**config.mk**
```make
export PLATFORM = ihp-sg13g2
export DESIGN_NAME = instr_loader
export DESIGN_NICKNAME = d
export VERILOG_FILES = /design/src/rtl/instr_loader.sv
export SDC_FILE = /design/constraint.sdc
export NUM_CORES = 1
export LEC_CHECK = 0
export ABC_AREA = 1
export BUFFER_PORTS_ARGS = -buffer_cell sg13g2_buf_2
export CORE_MARGIN = 20
export CORE_UTILIZATION = 55
export CTS_CLUSTER_SIZE = 8
export DETAILED_ROUTE_END_ITERATION = 8
export PLACE_DENSITY = 0.79
export SLEW_MARGIN = 30
export SYNTH_ARGS = -nofsm -noshare
export SYNTH_HDL_FRONTEND = slang
export SYNTH_SLANG_ARGS = --single-unit
```
**constraint.sdc**
```tcl
create_clock -name i_clk -period 2.6 [get_ports i_clk]
set_clock_uncertainty 0.2 [all_clocks]
set_input_delay 0.65 -clock i_clk [delete_from_list [all_inputs] [get_ports i_clk]]
set_output_delay 0.65 -clock i_clk [all_outputs]
set_load 0.02 [all_outputs]
```
**src/rtl/instr_loader.sv**
```systemverilog
// Byte-stream instruction loader with LOAD/RUN mode control.
// Bytes arrive MSB first, are packed into instructions and written to consecutive addresses.
module instr_loader #(
  parameter int INSTR_WIDTH  = 16,
  parameter int ADDR_WIDTH   = 8,
  parameter int DEPTH        = 256,
  parameter int TIMEOUT_CLKS = 2500000
) (
  input  logic                   i_clk,
  input  logic                   i_rst_n,
  input  logic [7:0]             i_rx_byte,
  input  logic                   i_rx_dv,
  input  logic                   i_mode_switch,
  output logic                   o_run,
  output logic                   o_instr_we,
  output logic [ADDR_WIDTH-1:0]  o_instr_addr,
  output logic [INSTR_WIDTH-1:0] o_instr,
  output logic [ADDR_WIDTH:0]    o_count,
  output logic                   o_full,
  output logic                   o_overflow,
  output logic                   o_timeout_err
);

  localparam int BYTES = INSTR_WIDTH / 8;
  localparam int IW    = (BYTES > 1) ? $clog2(BYTES + 1) : 1;
  localparam int TW    = $clog2(TIMEOUT_CLKS);
  localparam logic [TW-1:0]       TMO_LAST = TW'(TIMEOUT_CLKS - 1);
  localparam logic [ADDR_WIDTH:0] DEPTH_C  = (ADDR_WIDTH + 1)'(DEPTH);
  localparam logic [IW-1:0]       BYTES_C  = IW'(BYTES);

  typedef enum logic [1:0] {S_IDLE, S_ASSEMBLE, S_WRITE, S_RUN} state_e;

  state_e                 state_q, state_d;
  logic [INSTR_WIDTH-1:0] shift_q, shift_d;
  logic [IW-1:0]          idx_q, idx_d;
  logic [TW-1:0]          tmo_q, tmo_d;
  logic [ADDR_WIDTH:0]    count_q, count_d;
  logic                   overflow_q, overflow_d;
  logic                   tmo_err_q, tmo_err_d;
  logic                   sw_q;
  logic                   tog_s;
  logic                   full_s;

  assign tog_s  = sw_q & ~i_mode_switch;
  assign full_s = (count_q == DEPTH_C);

  // State and datapath registers
  always_ff @(posedge i_clk or negedge i_rst_n) begin
    if (!i_rst_n) begin
      state_q    <= S_IDLE;
      shift_q    <= '0;
      idx_q      <= '0;
      tmo_q      <= '0;
      count_q    <= '0;
      overflow_q <= 1'b0;
      tmo_err_q  <= 1'b0;
      sw_q       <= 1'b0;
    end else begin
      state_q    <= state_d;
      shift_q    <= shift_d;
      idx_q      <= idx_d;
      tmo_q      <= tmo_d;
      count_q    <= count_d;
      overflow_q <= overflow_d;
      tmo_err_q  <= tmo_err_d;
      sw_q       <= i_mode_switch;
    end
  end

  // Next-state logic; a mode toggle always beats a same-cycle byte
  always_comb begin
    state_d    = state_q;
    shift_d    = shift_q;
    idx_d      = idx_q;
    tmo_d      = '0;
    count_d    = count_q;
    overflow_d = overflow_q;
    tmo_err_d  = tmo_err_q;
    case (state_q)
      S_IDLE: begin
        if (tog_s) begin
          state_d = S_RUN;
          idx_d   = '0;
        end else if (i_rx_dv) begin
          shift_d[INSTR_WIDTH-1 -: 8] = i_rx_byte;
          idx_d   = IW'(1);
          state_d = (BYTES == 1) ? S_WRITE : S_ASSEMBLE;
        end else begin
          state_d = S_IDLE;
        end
      end
      S_ASSEMBLE: begin
        if (tog_s) begin
          state_d = S_RUN;
          idx_d   = '0;
        end else if (i_rx_dv) begin
          for (int b = 0; b < BYTES; b++) begin
            if (b == BYTES - 1 - int'(idx_q)) begin
              shift_d[b*8 +: 8] = i_rx_byte;
            end else begin
              shift_d[b*8 +: 8] = shift_q[b*8 +: 8];
            end
          end
          idx_d = idx_q + IW'(1);
          if (idx_q + IW'(1) == BYTES_C) begin
            state_d = S_WRITE;
          end else begin
            state_d = S_ASSEMBLE;
          end
        end else if (tmo_q == TMO_LAST) begin
          tmo_err_d = 1'b1;
          idx_d     = '0;
          state_d   = S_IDLE;
        end else begin
          tmo_d = tmo_q + TW'(1);
        end
      end
      S_WRITE: begin
        if (full_s) begin
          overflow_d = 1'b1;
        end else begin
          count_d = count_q + (ADDR_WIDTH + 1)'(1);
        end
        idx_d   = '0;
        state_d = tog_s ? S_RUN : S_IDLE;
      end
      S_RUN: begin
        if (tog_s) begin
          state_d    = S_IDLE;
          count_d    = '0;
          overflow_d = 1'b0;
          tmo_err_d  = 1'b0;
          idx_d      = '0;
        end else begin
          state_d = S_RUN;
        end
      end
      default: begin
        state_d = S_IDLE;
      end
    endcase
  end

  assign o_run         = (state_q == S_RUN);
  assign o_instr_we    = (state_q == S_WRITE) && !full_s;
  assign o_instr_addr  = count_q[ADDR_WIDTH-1:0];
  assign o_instr       = shift_q;
  assign o_count       = count_q;
  assign o_full        = full_s;
  assign o_overflow    = overflow_q;
  assign o_timeout_err = tmo_err_q;

endmodule

```
==> summary.txt <==
Timing
  – Fmax: 464 MHz
  – Fin crit share: 82.9%
  – Relative slew slack: 87.1%
  – Final min period: 2160 ps
  – Final hold vios: 0
  – Final slew viol count: 0
  – Post-Route Setup TNS: 0 ps
  – Actual slew at the worst max-slew pin: 324 ps
  – Setup Viol. Count Final: 0
  – Max-fanout violation count: 0
  – RSZ-0062 raised after global routing: no

Power and ir drop
  – Power Dens Cells: 457 nW/um2
  – VDD IR max: 2.91 mV
  – Leakage Power: 0.193 uW

Worst setup path
  – Cell Chain, Critical Path: nand2_2, nor3_2, nand4_1, nor3_2, nand4_1, nor3_2, nand3_1, nor3_2, nand2_2, nand2_2, nor2b_2
  – CP max stage cell: nand4_1
  – Buf+Inv Stages, Crit Path: 0
  – Worst setup startpoint: tmo_q[0]
  – CP arrival: 2080 ps
  – Crit-path most repeated cell: nor3_2
  – Slowest stage delay, CP: 270 ps
  – Type of origin of the critical path: flip-flop
  – Worst Path Required: 2520 ps
  – Critical path's top delay family: simple AND/OR/NAND/NOR gates
  – R2r startpoint: tmo_q[0]
  – Path type of the worst setup path: flip-flop to flip-flop
  – Top fanout value on the critical path: 4
  – Crit path capture type: flip-flop

Yosys
  – Flops & latches, synth: 54
  – Synth Flop Type: dfrbpq_1
  – Syn avg cell area: 16.5 um2
  – Synthesized area: 4510 um2
  – Synth warnings: 1
  – Synth Instances: 274
  – Post-synth cell types: 22
  – Post-synthesis net count: 286
  – Register area share after synthesis: 58.6%

Global routing
  – Gr usage total: 6.29%
  – Vias in the first global route: 1947
  – GR Overflow Total: 0
  – Largest net degree at the start of global routing: 9
  – First-pass GRT wire length: 12100 um
  – Initial antenna violation count: 0

Cells and area
  – N_diodes: 0
  – Most common cell after layout, fill and taps aside: dfrbpq_1
  – Share of cells above drive strength 1: 19.7%
  – Layout area overhead: 13.2%
  – Final Non-Filler Cells: 335
  – Fillers: 412
  – Util after Layout: 65.1%
  – Fin nets: 347
  – Most frequent cells in the layout: dfrbpq_1, buf_2, inv_1

Clock network
  – Clock latency on the worst-skew pair: 240 ps
  – Clk buf depth: 2
  – # Post-CTS Setup Buffers: 0
  – Cts repair resizes: 0
  – Root cell of the clock tree: buf_4
  – Reg clk slew, reported paths: 50 ps
  – CTS tree: built
  – Htree depth: 3
  – Clock sink total: 54
  – Hold buffer count at CTS: 0
  – CTS buffer count: 9

Routing
  – Metal4 WL: 126 um
  – Drt initial violations: 75
  – Drt pass-1 iters: 4
  – Vias per cell: 5.74
  – Detailed Route WL: 7660 um
  – Via count: 1924
  – WL Metal2: 4470 um
  – Drt wl/cell: 22.9 um
  – DRC viols: 0
  – Final antenna-violating net count: 0
  – Wire length on Metal3: 3060 um

Floorplanning
  – Core Area: 7850 um2
  – Tapcell Cnt: 0
  – Die W: 131 um
  – I/O pin cnt: 50
  – Die Y: 131 um
  – Total die area: 17000 um2
  – Cell Rows: 23
  – Initial Util: 57.5%

Placed design
  – I/O Buffers: 49
  – Hpwl dp: 6020 um
  – Placed Cells: 324
  – GP Congestion: 0.526

Job
  – Max-cap viol count: 0

Min path
  – HP Start: o_count[8]
  – Hold crit path type: flip-flop to flip-flop

Outcome
  – Status: finished clean
-- cells by family (layout without fill, tap and decap cells) --
| group | after synthesis | after routing | share of synthesized area [%] |
|---|---|---|---|
| AO/OA/AOI/OAI | 25 | 25 | 5.31 |
| XOR/XNOR | 2 | 2 | 0.644 |
| buffers and inverters | 55 | 116 | 7.12 |
| flip-flops | 54 | 54 | 58.6 |
| multiplexers | 8 | 8 | 3.22 |
| AND/OR/NAND/NOR | 130 | 130 | 25.1 |
-- worst paths after layout --
check	to	slack [ps]	depth (start not counted)
max	tmo_q[21]	440	11
min	o_count[8]	90	1
max reg2reg	tmo_q[21]	440	11
max in group asynchronous	o_count[7]	1200	3
min in group asynchronous	o_instr[4]	460	1
min reg2reg	o_count[8]	90	1
-- synth_stat cells (2+ instances only) --
cell type,instances,area (um2)
nor2_1,42,305
nand3b_1,2,25.4
a21oi_1,6,54.4
nor4_1,3,32.7
o21ai_1,16,145
a21o_1,2,25.4
buf_1,12,87.1
dfrbpq_1,54,2650
nand3_1,15,136
nor3_1,28,254
nand2_1,20,145
nand2_2,3,32.7
nand4_1,5,54.4
nor2b_1,6,54.4
mux2_1,8,145
inv_1,43,234
nor3_2,4,65.3
-- stage by stage --
| stage | setup WS (ps) | hold slack [ps] | area, um2 | total power [uW] |
|---|---|---|---|---|
| floorplan | 752 | 57.9 | 4510 | 1810 |
| global placement | 586 | 69.2 | 4960 | 2040 |
| detailed placement | 468 | 79.3 | 4960 | 2050 |
| CTS | 452 | 92.4 | 5100 | 2350 |
| global route | 227 | 113 | 5100 | 2440 |
| finish | 444 | 89.9 | 5100 | 2330 |
-- final cells by class --
type,instances,area (um2),area share (%)
clock inverter,2,10.9,0.213
inverter,43,234,4.59
multi-input combinational,165,1540,30.3
sequential,54,2650,51.8
clock buffer,9,131,2.56
timing repair buffer,62,539,10.6
-- state kept, by name, summed over array words and instances (netlist names) --
| register | count |
|---|---|
| state_q | 2 |
| sw_q | 1 |
| o_count | 9 |
| o_timeout_err | 1 |
| idx_q | 2 |
| o_instr | 16 |
| tmo_q | 22 |
| o_overflow | 1 |
-- power by group --
part | total [uW] | internal (uW) | switching, uW
clock | 302 | 130 | 172
sequential | 1460 | 1380 | 76.7
combinational | 574 | 226 | 348
total | 2330 | 1730 | 597
-- layer usage --
layer	track usage [%]	part of all wire, %	vias to the layer above
Metal4	0	1.6	0
Metal2	17.5	58	853
Metal1	-	-	1053
Metal3	8.81	40	18
Metal5	0	0	-
-- worst register-to-register path: cells and delay by family (launching register included) --
kind	cells	stage delay (ps)
and+or+nand+nor	11	1640
DFF	1	210
(Power assumes the default switching activity.)
